==> src/rtl/alu_op_scheduler_pkg.sv <==
// alu_sched_pkg: op codes, datapath select encodings and pipeline stage type for the ALU scheduler
package alu_sched_pkg;
    typedef enum logic [1:0] {
        OP_MUL = 2'b00,
        OP_ADD = 2'b01,
        OP_DIV = 2'b10,
        OP_SUB = 2'b11
    } op_t;
    localparam logic [3:0] SEL_MUL = 4'b1000;
    localparam logic [3:0] SEL_ADD = 4'b0100;
    localparam logic [3:0] SEL_DIV = 4'b0010;
    localparam logic [3:0] SEL_SUB = 4'b0001;
    localparam int ID_MAX_W = 8;
    typedef struct packed {
        logic                v;
        logic [ID_MAX_W-1:0] id;
        op_t                 op;
        logic                dz;
    } stage_t;
    function automatic logic [3:0] sel_of(op_t op);
        return op == OP_MUL ? SEL_MUL : op == OP_ADD ? SEL_ADD : op == OP_DIV ? SEL_DIV : SEL_SUB;
    endfunction
endpackage

==> src/rtl/alu_op_scheduler_if.sv <==
// alu_op_scheduler_if: requester-side request/grant/response bundle of the ALU scheduler
interface alu_op_scheduler_if #(
    parameter int N_REQ = 4
);
    localparam int ID_W = $clog2(N_REQ);
    logic [N_REQ-1:0]   req;
    logic [2*N_REQ-1:0] req_op;
    logic [4*N_REQ-1:0] req_a;
    logic [4*N_REQ-1:0] req_b;
    logic [N_REQ-1:0]   gnt;
    logic               rsp_valid;
    logic [ID_W-1:0]    rsp_id;
    logic [7:0]         rsp_data;
    logic               rsp_err;
    modport master (
        output req, req_op, req_a, req_b,
        input  gnt, rsp_valid, rsp_id, rsp_data, rsp_err
    );
    modport slave (
        input  req, req_op, req_a, req_b,
        output gnt, rsp_valid, rsp_id, rsp_data, rsp_err
    );
endinterface

==> src/rtl/alu_op_scheduler_rr_arbiter.sv <==
// rr_arbiter: combinational round-robin arbiter, highest priority at index ptr
module rr_arbiter #(
    parameter int N_REQ = 4
) (
    input  logic [N_REQ-1:0]         req,
    input  logic [$clog2(N_REQ)-1:0] ptr,
    output logic [N_REQ-1:0]         gnt,
    output logic [$clog2(N_REQ)-1:0] gnt_idx,
    output logic                     any
);
    localparam int ID_W = $clog2(N_REQ);
    logic [ID_W-1:0] j;
    // scan from lowest priority to highest so the last hit is the winner
    always_comb begin
        gnt = '0;
        gnt_idx = '0;
        any = 1'b0;
        j = '0;
        for (int k = N_REQ - 1; k >= 0; k--) begin
            j = ID_W'((int'(ptr) + k) % N_REQ);
            if (req[j]) begin
                gnt = '0;
                gnt[j] = 1'b1;
                gnt_idx = j;
                any = 1'b1;
            end
        end
    end
endmodule

==> src/rtl/alu_op_scheduler.sv <==
// alu_op_scheduler: round-robin front end sharing one 2-cycle ALU datapath among requesters
module alu_op_scheduler
    import alu_sched_pkg::*;
#(
    parameter int N_REQ = 4,
    parameter int CNT_W = 16
) (
    input  logic              clk,
    input  logic              rst,
    alu_op_scheduler_if.slave bus,
    output logic [3:0]        dp_a,
    output logic [3:0]        dp_b,
    output logic [3:0]        dp_sel,
    input  logic [7:0]        dp_out,
    output logic              busy,
    output logic [CNT_W-1:0]  done_cnt
);
    localparam int ID_W = $clog2(N_REQ);
    logic [ID_W-1:0]  ptr;
    logic [ID_W-1:0]  gnt_idx;
    logic [N_REQ-1:0] arb_gnt;
    logic             any;
    logic [3:0]       a_arr [N_REQ];
    logic [3:0]       b_arr [N_REQ];
    op_t              op_arr [N_REQ];
    logic [3:0]       g_a;
    logic [3:0]       g_b;
    op_t              g_op;
    stage_t           s1;
    stage_t           s2;
    stage_t           s3;
    logic             unused_bits;
    for (genvar i = 0; i < N_REQ; i++) begin : g_unpack
        assign a_arr[i] = bus.req_a[4*i +: 4];
        assign b_arr[i] = bus.req_b[4*i +: 4];
        assign op_arr[i] = op_t'(bus.req_op[2*i +: 2]);
    end
    rr_arbiter #(.N_REQ(N_REQ)) u_arb (
        .req(bus.req),
        .ptr(ptr),
        .gnt(arb_gnt),
        .gnt_idx(gnt_idx),
        .any(any)
    );
    assign g_a = a_arr[gnt_idx];
    assign g_b = b_arr[gnt_idx];
    assign g_op = op_arr[gnt_idx];
    assign bus.gnt = rst ? arb_gnt : '0;
    assign busy = s1.v | s2.v | s3.v;
    assign unused_bits = ^{s3.op, s3.id};
    // accept the granted payload; operands only move on a grant so the datapath stays quiet when idle
    always_ff @(posedge clk or negedge rst) begin
        if (!rst) begin
            ptr <= '0;
            dp_a <= '0;
            dp_b <= '0;
            s1 <= '0;
        end else begin
            if (any) begin
                ptr <= (gnt_idx == ID_W'(N_REQ - 1)) ? '0 : gnt_idx + 1'b1;
                dp_a <= g_a;
                dp_b <= g_b;
            end
            s1 <= '{v: any, id: ID_MAX_W'(gnt_idx), op: g_op, dz: any && g_op == OP_DIV && g_b == 4'd0};
        end
    end
    // select trails the operands by one cycle to match the datapath's internal operand register
    always_ff @(posedge clk or negedge rst) begin
        if (!rst) begin
            dp_sel <= '0;
            s2 <= '0;
            s3 <= '0;
        end else begin
            dp_sel <= s1.v ? sel_of(s1.op) : 4'b0000;
            s2 <= s1;
            s3 <= s2;
        end
    end
    // capture the datapath result for the op leaving S3 and count completions
    always_ff @(posedge clk or negedge rst) begin
        if (!rst) begin
            bus.rsp_valid <= 1'b0;
            bus.rsp_id <= '0;
            bus.rsp_data <= '0;
            bus.rsp_err <= 1'b0;
            done_cnt <= '0;
        end else begin
            bus.rsp_valid <= s3.v;
            if (s3.v) begin
                bus.rsp_id <= s3.id[ID_W-1:0];
                bus.rsp_err <= s3.dz;
                bus.rsp_data <= s3.dz ? 8'h00 : dp_out;
            end
            done_cnt <= (s3.v && !(&done_cnt)) ? done_cnt + 1'b1 : done_cnt;
        end
    end
endmodule

==> src/flat_wrapper.sv <==
// flat-port wrapper written by rule: the top's interface ports become plain ports
module alu_op_scheduler_flat import alu_sched_pkg::*;
#(
    parameter int N_REQ = 4,
    parameter int CNT_W = 16
)
  (clk, rst, dp_a, dp_b, dp_sel, dp_out, busy, done_cnt, bus_req, bus_req_op, bus_req_a, bus_req_b, bus_gnt, bus_rsp_valid, bus_rsp_id, bus_rsp_data, bus_rsp_err);
  alu_op_scheduler_if #(.N_REQ(N_REQ)) bus_i ();
  input  logic clk;
  input  logic rst;
  output logic [3:0] dp_a;
  output logic [3:0] dp_b;
  output logic [3:0] dp_sel;
  input  logic [7:0] dp_out;
  output logic busy;
  output logic [CNT_W-1:0] done_cnt;
  input wire logic [$bits(bus_i.req)-1:0] bus_req;
  input wire logic [$bits(bus_i.req_op)-1:0] bus_req_op;
  input wire logic [$bits(bus_i.req_a)-1:0] bus_req_a;
  input wire logic [$bits(bus_i.req_b)-1:0] bus_req_b;
  output wire logic [$bits(bus_i.gnt)-1:0] bus_gnt;
  output wire logic [$bits(bus_i.rsp_valid)-1:0] bus_rsp_valid;
  output wire logic [$bits(bus_i.rsp_id)-1:0] bus_rsp_id;
  output wire logic [$bits(bus_i.rsp_data)-1:0] bus_rsp_data;
  output wire logic [$bits(bus_i.rsp_err)-1:0] bus_rsp_err;
  assign bus_i.req = bus_req;
  assign bus_i.req_op = bus_req_op;
  assign bus_i.req_a = bus_req_a;
  assign bus_i.req_b = bus_req_b;
  assign bus_gnt = bus_i.gnt;
  assign bus_rsp_valid = bus_i.rsp_valid;
  assign bus_rsp_id = bus_i.rsp_id;
  assign bus_rsp_data = bus_i.rsp_data;
  assign bus_rsp_err = bus_i.rsp_err;
  alu_op_scheduler #(.N_REQ(N_REQ), .CNT_W(CNT_W)) u_core (.clk(clk), .rst(rst), .bus(bus_i), .dp_a(dp_a), .dp_b(dp_b), .dp_sel(dp_sel), .dp_out(dp_out), .busy(busy), .done_cnt(done_cnt));
endmodule
==> config.mk <==
export PLATFORM = ihp-sg13g2
export DESIGN_NAME = alu_op_scheduler_flat
export DESIGN_NICKNAME = d
export VERILOG_FILES = /design/src/rtl/alu_op_scheduler_pkg.sv /design/src/rtl/alu_op_scheduler_if.sv /design/src/rtl/alu_op_scheduler_rr_arbiter.sv /design/src/rtl/alu_op_scheduler.sv /design/src/flat_wrapper.sv
export SDC_FILE = /design/constraint.sdc
export NUM_CORES = 1
export LEC_CHECK = 0
export BUFFER_PORTS_ARGS = -buffer_cell sg13g2_buf_1
export CORE_MARGIN = 22
export CORE_UTILIZATION = 43
export DETAILED_ROUTE_END_ITERATION = 12
export GPL_ROUTABILITY_DRIVEN = 1
export PLACE_DENSITY = 0.71
export SLEW_MARGIN = 20
export SYNTH_ARGS = -nofsm -noshare
export SYNTH_HDL_FRONTEND = slang
export SYNTH_SLANG_ARGS = --single-unit
==> constraint.sdc <==
create_clock -name clk -period 1.95 [get_ports clk]
set_input_delay 0.195 -clock clk [delete_from_list [all_inputs] [get_ports clk]]
set_output_delay 0.195 -clock clk [all_outputs]
set_load 0.1 [all_outputs]
==> flow_results.xml, run 1 <==
<?xml version="1.0" encoding="UTF-8"?>
<metrics>
  <group name="grt">
    <metric name="grt_pass1_wl" unit="mm">13.2</metric>
    <metric name="grt_remaining_overflow" unit="">0</metric>
    <metric name="grt_most_used_layer" unit="">Metal2</metric>
    <metric name="grt_pass1_vias" unit="">2010</metric>
    <metric name="global_route.usage.metal4" unit="%">0.0864</metric>
    <metric name="use_metal3" unit="%">10.5</metric>
    <metric name="gr-usage-metal2" unit="%">11.9</metric>
    <metric name="grtUsageTotal" unit="%">5.60</metric>
    <metric name="antenna_violations_before_repair" unit="">0</metric>
    <metric name="maximum_number_of_pins_on_one_net_before_global_route_repair" unit="">9</metric>
  </group>
  <group name="timing">
    <metric name="timing.final.setup_violations" unit="">0</metric>
    <metric name="slew-limit-headroom" unit="%">82.1</metric>
    <metric name="worst-slew-pin-transition" unit="ns">0.449</metric>
    <metric name="period_needed" unit="ns">1.81</metric>
    <metric name="finClkSkew" unit="ns">0.00473</metric>
    <metric name="timing_hold_violations_final" unit="">0</metric>
    <metric name="setup_repair_after_global_routing_missed_its_margin" unit="">false</metric>
    <metric name="drv_slew" unit="">0</metric>
    <metric name="max_fanout_violation_count" unit="">0</metric>
    <metric name="period_share" unit="%">92.8</metric>
    <metric name="hold_slack" unit="ns">0.142</metric>
    <metric name="fmaxAchievable" unit="GHz">0.552</metric>
    <metric name="totalNegativeSetupSlack" unit="ns">0</metric>
  </group>
  <group name="die">
    <metric name="nWellTaps" unit="">0</metric>
    <metric name="fp.coreArea" unit="µm²">10500</metric>
    <metric name="die_width" unit="µm">147</metric>
    <metric name="die_area" unit="µm²">21700</metric>
    <metric name="std_cell_rows" unit="">27</metric>
    <metric name="io_pins" unit="">99</metric>
    <metric name="initial_standard_cell_utilization_of_the_core" unit="%">43.7</metric>
    <metric name="die_height" unit="µm">147</metric>
  </group>
  <group name="final_layout">
    <metric name="fin_cells" unit="">310</metric>
    <metric name="finalNetCount" unit="">366</metric>
    <metric name="insertedDiodeCount" unit="">0</metric>
    <metric name="area_growth" unit="%">19.1</metric>
    <metric name="final_layout_size_suffix_gt1_share" unit="%">7.74</metric>
  </group>
  <group name="clocking">
    <metric name="setup_fix_bufs_post_cts" unit="">0</metric>
    <metric name="cts_made_buffers" unit="">9</metric>
    <metric name="cts_repair_resize_count" unit="">0</metric>
    <metric name="cts_hold_buf" unit="">0</metric>
    <metric name="path_clk_slew" unit="ns">0.05</metric>
    <metric name="clk-insertion-delay-late" unit="ns">0.23</metric>
    <metric name="tritoncts" unit="">done</metric>
    <metric name="cts_buffer_depth" unit="">2</metric>
    <metric name="clock_sinks" unit="">56</metric>
    <metric name="clk_root_buffer_cell" unit="">sg13g2_buf_4</metric>
    <metric name="htree_num_levels" unit="">3</metric>
  </group>
  <group name="flow_run">
    <metric name="max-cap-violations" unit="">0</metric>
  </group>
  <group name="place">
    <metric name="dpl.hpwl" unit="mm">7.20</metric>
    <metric name="placed_cells_incl_taps" unit="">301</metric>
    <metric name="portBuffers" unit="">98</metric>
    <metric name="place_congestion" unit="">0.632</metric>
  </group>
  <group name="power_and_ir_drop">
    <metric name="pwr_density_cell" unit="nW/µm²">720</metric>
    <metric name="power.total" unit="mW">3.93</metric>
    <metric name="worst_ir_drop_vdd" unit="mV">5.38</metric>
    <metric name="cellLeakagePower" unit="nW">343</metric>
  </group>
  <group name="synth">
    <metric name="yosys_warning_count" unit="">1</metric>
    <metric name="syn_area" unit="µm²">4580</metric>
    <metric name="ys_dominant_reg_cell" unit="">sg13g2_dfrbpq_1</metric>
    <metric name="synth_sequential_area_ratio" unit="%">59.9</metric>
    <metric name="mappedNetlistNets" unit="">248</metric>
    <metric name="syn-instance-count" unit="">194</metric>
    <metric name="synth.ff_latch_count" unit="">56</metric>
    <metric name="avgSynthCellArea" unit="µm²">23.6</metric>
    <metric name="synth_cell_type_count" unit="">35</metric>
  </group>
  <group name="critical_path">
    <metric name="cp_cell_sequence" unit="">buf_1 &gt; nand3_1 &gt; a21oi_2 &gt; buf_2 &gt; and3_1 &gt; buf_2</metric>
    <metric name="r2r-start" unit="">u_core.ptr[1]</metric>
    <metric name="path_class" unit="">reg -&gt; out</metric>
    <metric name="cp_max_fo" unit="">7</metric>
    <metric name="reg2reg_depth" unit="">6</metric>
    <metric name="worstReg2RegEnd" unit="">u_core.s1[0]</metric>
    <metric name="crit_required" unit="ns">1.75</metric>
    <metric name="cp-start-kind" unit="">register</metric>
    <metric name="cpMostUsedCell" unit="">sg13g2_buf_2</metric>
    <metric name="setup.reg_to_reg.worst_slack" unit="ns">0.39</metric>
    <metric name="worst_ep_arrival_time" unit="ns">1.61</metric>
    <metric name="worst_setup_path_end_kind" unit="">primary output</metric>
    <metric name="worst_path_max_delay_cell" unit="">sg13g2_a21oi_2</metric>
    <metric name="cp_slowest_stage_delay" unit="ns">0.28</metric>
  </group>
  <group name="route">
    <metric name="routed-via-count" unit="">1786</metric>
    <metric name="vias_per_cell" unit="">5.76</metric>
    <metric name="route.final.wire_length" unit="mm">8.72</metric>
    <metric name="drtPass1Iterations" unit="">4</metric>
    <metric name="remaining_drcs" unit="">0</metric>
    <metric name="detail_route.wl_per_cell" unit="µm">28.1</metric>
    <metric name="route.antenna.remaining_nets" unit="">0</metric>
    <metric name="detail_route.iter0.violations" unit="">71</metric>
  </group>
  <group name="status">
    <metric name="outcome" unit="">complete, no violations</metric>
  </group>
  <group name="min_path">
    <metric name="whs_endpoint" unit="">u_core.bus.rsp_data[7]</metric>
    <metric name="min_path_type" unit="">in -&gt; reg</metric>
    <metric name="hp-start" unit="">dp_out[7]</metric>
    <metric name="hold-path-cell-count" unit="">3</metric>
  </group>
</metrics>
==> area by class of cell <==
class / instances / area (µm²)
clock buffer: 9 / 131
fill: 584 / 5030
inverter: 11 / 63.5
multi-input combinational: 122 / 1680
sequential: 56 / 2740
timing repair buffer: 112 / 836
==> cell families after synthesis <==
family / share of synthesized area (%)
compound gates: 3.52
buf+inv: 3.41
flops: 59.9
mux: 15.5
simple gates: 13.9
xor+xnor: 3.81
==> cells in the mapped netlist, types with 2 or more instances <==
| cell | number | area [µm²] |
|---|---|---|
| sg13g2_nand2_1 | 9 | 65.3 |
| sg13g2_xnor2_1 | 8 | 116 |
| sg13g2_nor2_1 | 10 | 72.6 |
| sg13g2_inv_2 | 2 | 14.5 |
| sg13g2_a21oi_1 | 6 | 54.4 |
| sg13g2_xor2_1 | 4 | 58.1 |
| sg13g2_nand4_1 | 2 | 21.8 |
| sg13g2_mux4_1 | 10 | 381 |
| sg13g2_nand3_1 | 11 | 99.8 |
| sg13g2_nor2b_1 | 10 | 90.7 |
| sg13g2_nand2b_1 | 5 | 45.4 |
| sg13g2_mux2_1 | 18 | 327 |
| sg13g2_a22oi_1 | 4 | 43.4 |
| sg13g2_o21ai_1 | 4 | 36.3 |
| sg13g2_inv_1 | 9 | 49.0 |
| sg13g2_and2_1 | 2 | 18.1 |
| sg13g2_buf_1 | 2 | 14.5 |
| sg13g2_dfrbpq_1 | 56 | 2740 |
| sg13g2_and3_1 | 5 | 63.5 |
| sg13g2_nand2b_2 | 2 | 29.0 |
==> worst max-delay path by stage <==
stage                        from             endpoint  slack (ns)  depth (start not counted)
2_1_floorplan  u_core.done_cnt[2]  u_core.done_cnt[13]        0.45                          6
3_3_place_gp           bus_req[3]           bus_gnt[3]        0.36                          7
3_5_place_dp           bus_req[3]           bus_gnt[3]        0.32                          7
4_1_cts             u_core.ptr[1]           bus_gnt[3]        0.13                          6
5_1_grt             u_core.ptr[0]           bus_gnt[3]       0.006                          6
6_report            u_core.ptr[1]           bus_gnt[3]        0.14                          6
==> power by group <==
group          internal [mW]  switching [mW]  total (mW)
logic                  0.409            1.06        1.47
registers               1.95           0.119        2.06
clock network          0.170           0.220       0.390
==> metal layers <==
metal	share of wire [%]	wire length [µm]
Metal2	44	3800
Metal3	55	4800
Metal4	1.4	120
Metal5	0	0
==> per-stage QoR <==
step           util, %  instance area, µm²  worst slack, ns
3_5_place_dp      50.8                5320            0.325
2_1_floorplan        -                4580            0.451
5_1_grt           52.0                5450          0.00589
6_report          52.0                5450            0.140
3_3_place_gp      50.8                5320            0.361
4_1_cts           52.0                5450            0.132
==> sequential cells by signal, summed over array words and instances, names as in the netlist <==
register / cells
u_core.dp_b: 4
u_core.dp_a: 4
u_core.done_cnt: 16
u_core.bus.rsp_id: 2
u_core.s1: 6
u_core.bus.rsp_err: 1
u_core.ptr: 2
u_core.s3: 4
u_core.bus.rsp_valid: 1
u_core.dp_sel: 4
u_core.bus.rsp_data: 8
u_core.s2: 4
==> worst max-delay path, delay by kind of cell (launching register included) <==
kind	cells	cell delay (ns)
compound gates	1	0.28
buf+inv	3	0.61
flops	1	0.21
simple gates	2	0.29
==> cells in the final DEF (no fill, tap or decap), drive strengths merged <==
cell    netlist  routed
nor4          2       2
a21o          1       1
nand2b        7       7
inv          11      11
mux4         10      10
dfrbpq       56      56
a21oi         7       7
and4          1       1
nand2         9       9
nand3b        1       1
xnor2         8       8
or2           2       2
o21ai         4       4
nand3        11      11
and2          2       2
nand4         2       2
a22oi         4       4
buf           5     121
or3           1       1
nor2b        10      10
nor2         10      10
mux2         18      18
nor3          1       1
or4           1       1
and3          6       6
xor2          4       4
Power figures use the tool's default switching activity.
==> run 2, diff against run 1 <==
--- a/config.mk
+++ b/config.mk
@@ -7,10 +7,11 @@
 export LEC_CHECK = 0
 export BUFFER_PORTS_ARGS = -buffer_cell sg13g2_buf_1
 export CORE_MARGIN = 22
-export CORE_UTILIZATION = 43
+export CORE_UTILIZATION = 40
+export CTS_CLUSTER_SIZE = 7
 export DETAILED_ROUTE_END_ITERATION = 12
 export GPL_ROUTABILITY_DRIVEN = 1
-export PLACE_DENSITY = 0.71
+export PLACE_DENSITY = 0.67
 export SLEW_MARGIN = 20
 export SYNTH_ARGS = -nofsm -noshare
 export SYNTH_HDL_FRONTEND = slang
==> constraint.sdc (replaced) <==
create_clock -name clk -period 1.95 [get_ports clk]
set_input_delay 0.585 -clock clk [delete_from_list [all_inputs] [get_ports clk]]
set_output_delay 0.585 -clock clk [all_outputs]
set_load 0.1 [all_outputs]
==> run 2 against run 1 <==
  * Hold slack improved by 0.051 ns
  * Final area increased by 1.9%
  * Highest routed layer unchanged
  * Sequential power about the same
  * Non-clock buffer count increased by 7
  * Global-route usage decreased by 0.31 points
  * Combinational power about the same
  * Sequential cell count unchanged
  * Total power increased by 0.45%
  * Clock skew decreased by 0.0014 ns
  * Setup slack got worse by 0.051 ns
  * Via count decreased by 0.62%
  * Critical endpoint is now bus_gnt[2]
  * Core utilization decreased by 2.7 points
==> flow_results.xml, run 2 (synthesized netlist as in run 1, its figures left out) <==
<?xml version="1.0" encoding="UTF-8"?>
<metrics>
  <group name="critical_path">
    <metric name="cp-startpoint" unit="">bus_req[0]</metric>
    <metric name="cp_cell_sequence" unit="">buf_1 &gt; buf_1 &gt; nor2_1 &gt; a21oi_1 &gt; o21ai_1 &gt; nand2_1 &gt; nor2_2 &gt; buf_8</metric>
    <metric name="reg2reg_depth" unit="">7</metric>
    <metric name="worst_setup_path_end_kind" unit="">primary output</metric>
    <metric name="cp-start-kind" unit="">input pin</metric>
    <metric name="worst_path_max_delay_cell" unit="">sg13g2_buf_8</metric>
    <metric name="cp_slowest_stage_delay" unit="ns">0.12</metric>
    <metric name="worst_ep_arrival_time" unit="ns">1.28</metric>
    <metric name="worstReg2RegEnd" unit="">u_core.s1[0]</metric>
    <metric name="setup.reg_to_reg.worst_slack" unit="ns">0.44</metric>
    <metric name="path_class" unit="">in -&gt; out</metric>
    <metric name="cp_max_fo" unit="">5</metric>
    <metric name="r2r-start" unit="">u_core.ptr[0]</metric>
    <metric name="crit_required" unit="ns">1.36</metric>
    <metric name="cpMostUsedCell" unit="">sg13g2_buf_1</metric>
  </group>
  <group name="timing">
    <metric name="period_share" unit="%">95.5</metric>
    <metric name="timing.final.setup_violations" unit="">0</metric>
    <metric name="period_needed" unit="ns">1.86</metric>
    <metric name="fmaxAchievable" unit="GHz">0.537</metric>
    <metric name="timing_hold_violations_final" unit="">0</metric>
    <metric name="setup_repair_after_global_routing_missed_its_margin" unit="">false</metric>
    <metric name="finClkSkew" unit="ns">0.00331</metric>
    <metric name="slew-limit-headroom" unit="%">82.5</metric>
    <metric name="max_fanout_violation_count" unit="">0</metric>
    <metric name="worst-slew-pin-transition" unit="ns">0.440</metric>
    <metric name="drv_slew" unit="">0</metric>
    <metric name="hold_slack" unit="ns">0.194</metric>
  </group>
  <group name="clocking">
    <metric name="cts_buffer_depth" unit="">2</metric>
    <metric name="cts_made_buffers" unit="">9</metric>
    <metric name="setup_fix_bufs_post_cts" unit="">0</metric>
    <metric name="path_clk_slew" unit="ns">0.05</metric>
    <metric name="clk-insertion-delay-late" unit="ns">0.23</metric>
    <metric name="tritoncts" unit="">done</metric>
    <metric name="clock_sinks" unit="">56</metric>
    <metric name="cts_repair_resize_count" unit="">0</metric>
    <metric name="cts_hold_buf" unit="">0</metric>
    <metric name="htree_num_levels" unit="">3</metric>
    <metric name="clk_root_buffer_cell" unit="">sg13g2_buf_4</metric>
  </group>
  <group name="final_layout">
    <metric name="largest-register" unit="">u_core.done_cnt</metric>
    <metric name="fin_cells" unit="">317</metric>
    <metric name="finish.utilization" unit="%">49.3</metric>
    <metric name="final.fill_count" unit="">627</metric>
    <metric name="insertedDiodeCount" unit="">0</metric>
    <metric name="layout_commonest_cell" unit="">sg13g2_buf_1</metric>
    <metric name="commonest_cells_after_routing_fill_and_taps_aside" unit="">113 x sg13g2_buf_1, 56 x sg13g2_dfrbpq_1, 18 x sg13g2_mux2_1</metric>
    <metric name="area_growth" unit="%">21.4</metric>
    <metric name="final_layout_size_suffix_gt1_share" unit="%">8.20</metric>
    <metric name="reg.largest.list" unit="">u_core.done_cnt: 16 flops, u_core.bus.rsp_data: 8 flops, u_core.s1: 6 flops</metric>
    <metric name="finalNetCount" unit="">373</metric>
    <metric name="max_ffs_per_register" unit="">16</metric>
  </group>
  <group name="die">
    <metric name="fp.coreArea" unit="µm²">11300</metric>
    <metric name="die_width" unit="µm">151</metric>
    <metric name="initial_standard_cell_utilization_of_the_core" unit="%">40.6</metric>
    <metric name="die_area" unit="µm²">22800</metric>
    <metric name="std_cell_rows" unit="">28</metric>
    <metric name="nWellTaps" unit="">0</metric>
    <metric name="io_pins" unit="">99</metric>
    <metric name="die_height" unit="µm">151</metric>
  </group>
  <group name="power_and_ir_drop">
    <metric name="power.total" unit="mW">3.94</metric>
    <metric name="cellLeakagePower" unit="nW">392</metric>
    <metric name="worst_ir_drop_vdd" unit="mV">7.89</metric>
    <metric name="pwr_density_cell" unit="nW/µm²">710</metric>
  </group>
  <group name="place">
    <metric name="portBuffers" unit="">98</metric>
    <metric name="placed_cells_incl_taps" unit="">308</metric>
    <metric name="dpl.hpwl" unit="mm">7.14</metric>
    <metric name="place_congestion" unit="">0.629</metric>
  </group>
  <group name="flow_run">
    <metric name="max-cap-violations" unit="">0</metric>
  </group>
  <group name="min_path">
    <metric name="whs_endpoint" unit="">u_core.s2[0]</metric>
    <metric name="hp-start" unit="">u_core.s1[0]</metric>
    <metric name="min_path_type" unit="">reg -&gt; reg</metric>
    <metric name="hold-path-cell-count" unit="">0</metric>
  </group>
  <group name="route">
    <metric name="drtPass1Iterations" unit="">4</metric>
    <metric name="route.final.wire_length" unit="mm">8.54</metric>
    <metric name="route.antenna.remaining_nets" unit="">0</metric>
    <metric name="detail_route.iter0.violations" unit="">58</metric>
    <metric name="detail_route.wl_per_cell" unit="µm">26.9</metric>
    <metric name="routed-via-count" unit="">1775</metric>
    <metric name="vias_per_cell" unit="">5.60</metric>
    <metric name="remaining_drcs" unit="">0</metric>
  </group>
  <group name="grt">
    <metric name="grt_pass1_vias" unit="">1975</metric>
    <metric name="grtUsageTotal" unit="%">5.29</metric>
    <metric name="antenna_violations_before_repair" unit="">0</metric>
    <metric name="grt_pass1_wl" unit="mm">13.0</metric>
    <metric name="maximum_number_of_pins_on_one_net_before_global_route_repair" unit="">9</metric>
    <metric name="grt_remaining_overflow" unit="">0</metric>
  </group>
  <group name="status">
    <metric name="outcome" unit="">complete, no violations</metric>
  </group>
</metrics>
run 2: cell types whose count changed in the layout (fill, tap and decap cells not counted), sizes merged:
| cell | delta |
|---|---|
| buf | +7 |
run 2: how the worst max path moves through the flow:
stage                               to  slack, ns
after CTS                   bus_gnt[2]       0.09
after detailed placement  u_core.s1[0]       0.09
after global placement      bus_gnt[2]       0.10
after floorplan             bus_gnt[3]      -0.03
final                       bus_gnt[2]       0.09
after global routing        bus_gnt[1]       0.02
run 2: layout make-up:
type	count	area, µm²	share of cell area (%)
timing repair buffer	119	933	16.8
clock buffer	9	131	2.35
multi-input combinational	122	1690	30.3
sequential	56	2740	49.4
inverter	11	63.5	1.14
run 2: where the power goes:
part	switching, mW	internal (mW)	total [mW]
Sequential	0.119	1.95	2.06
Clock	0.219	0.170	0.389
Combinational	1.06	0.430	1.49
Total	1.40	2.55	3.94
run 2: worst max-delay path, delay by kind of cell:
kind | cells | cell delay (ns)
AO/OA/AOI/OAI | 2 | 0.13
buffers and inverters | 3 | 0.31
AND/OR/NAND/NOR | 3 | 0.24
run 2: per-stage QoR:
| step | setup WS [ns] | setup TNS (ns) | area [µm²] |
|---|---|---|---|
| 2_1_floorplan | -0.0314 | -0.0314 | 4580 |
| 3_3_place_gp | 0.103 | 0 | 5430 |
| 3_5_place_dp | 0.0883 | 0 | 5430 |
| 4_1_cts | 0.0867 | 0 | 5560 |
| 5_1_grt | 0.0150 | 0 | 5560 |
| 6_report | 0.0887 | 0 | 5560 |
run 2: metal layers:
metal | wire, µm | global-route usage [%]
Metal4 | 49 | 0.0209
Metal2 | 3640 | 11.1
Metal5 | 0 | 0
Metal3 | 4850 | 10.1
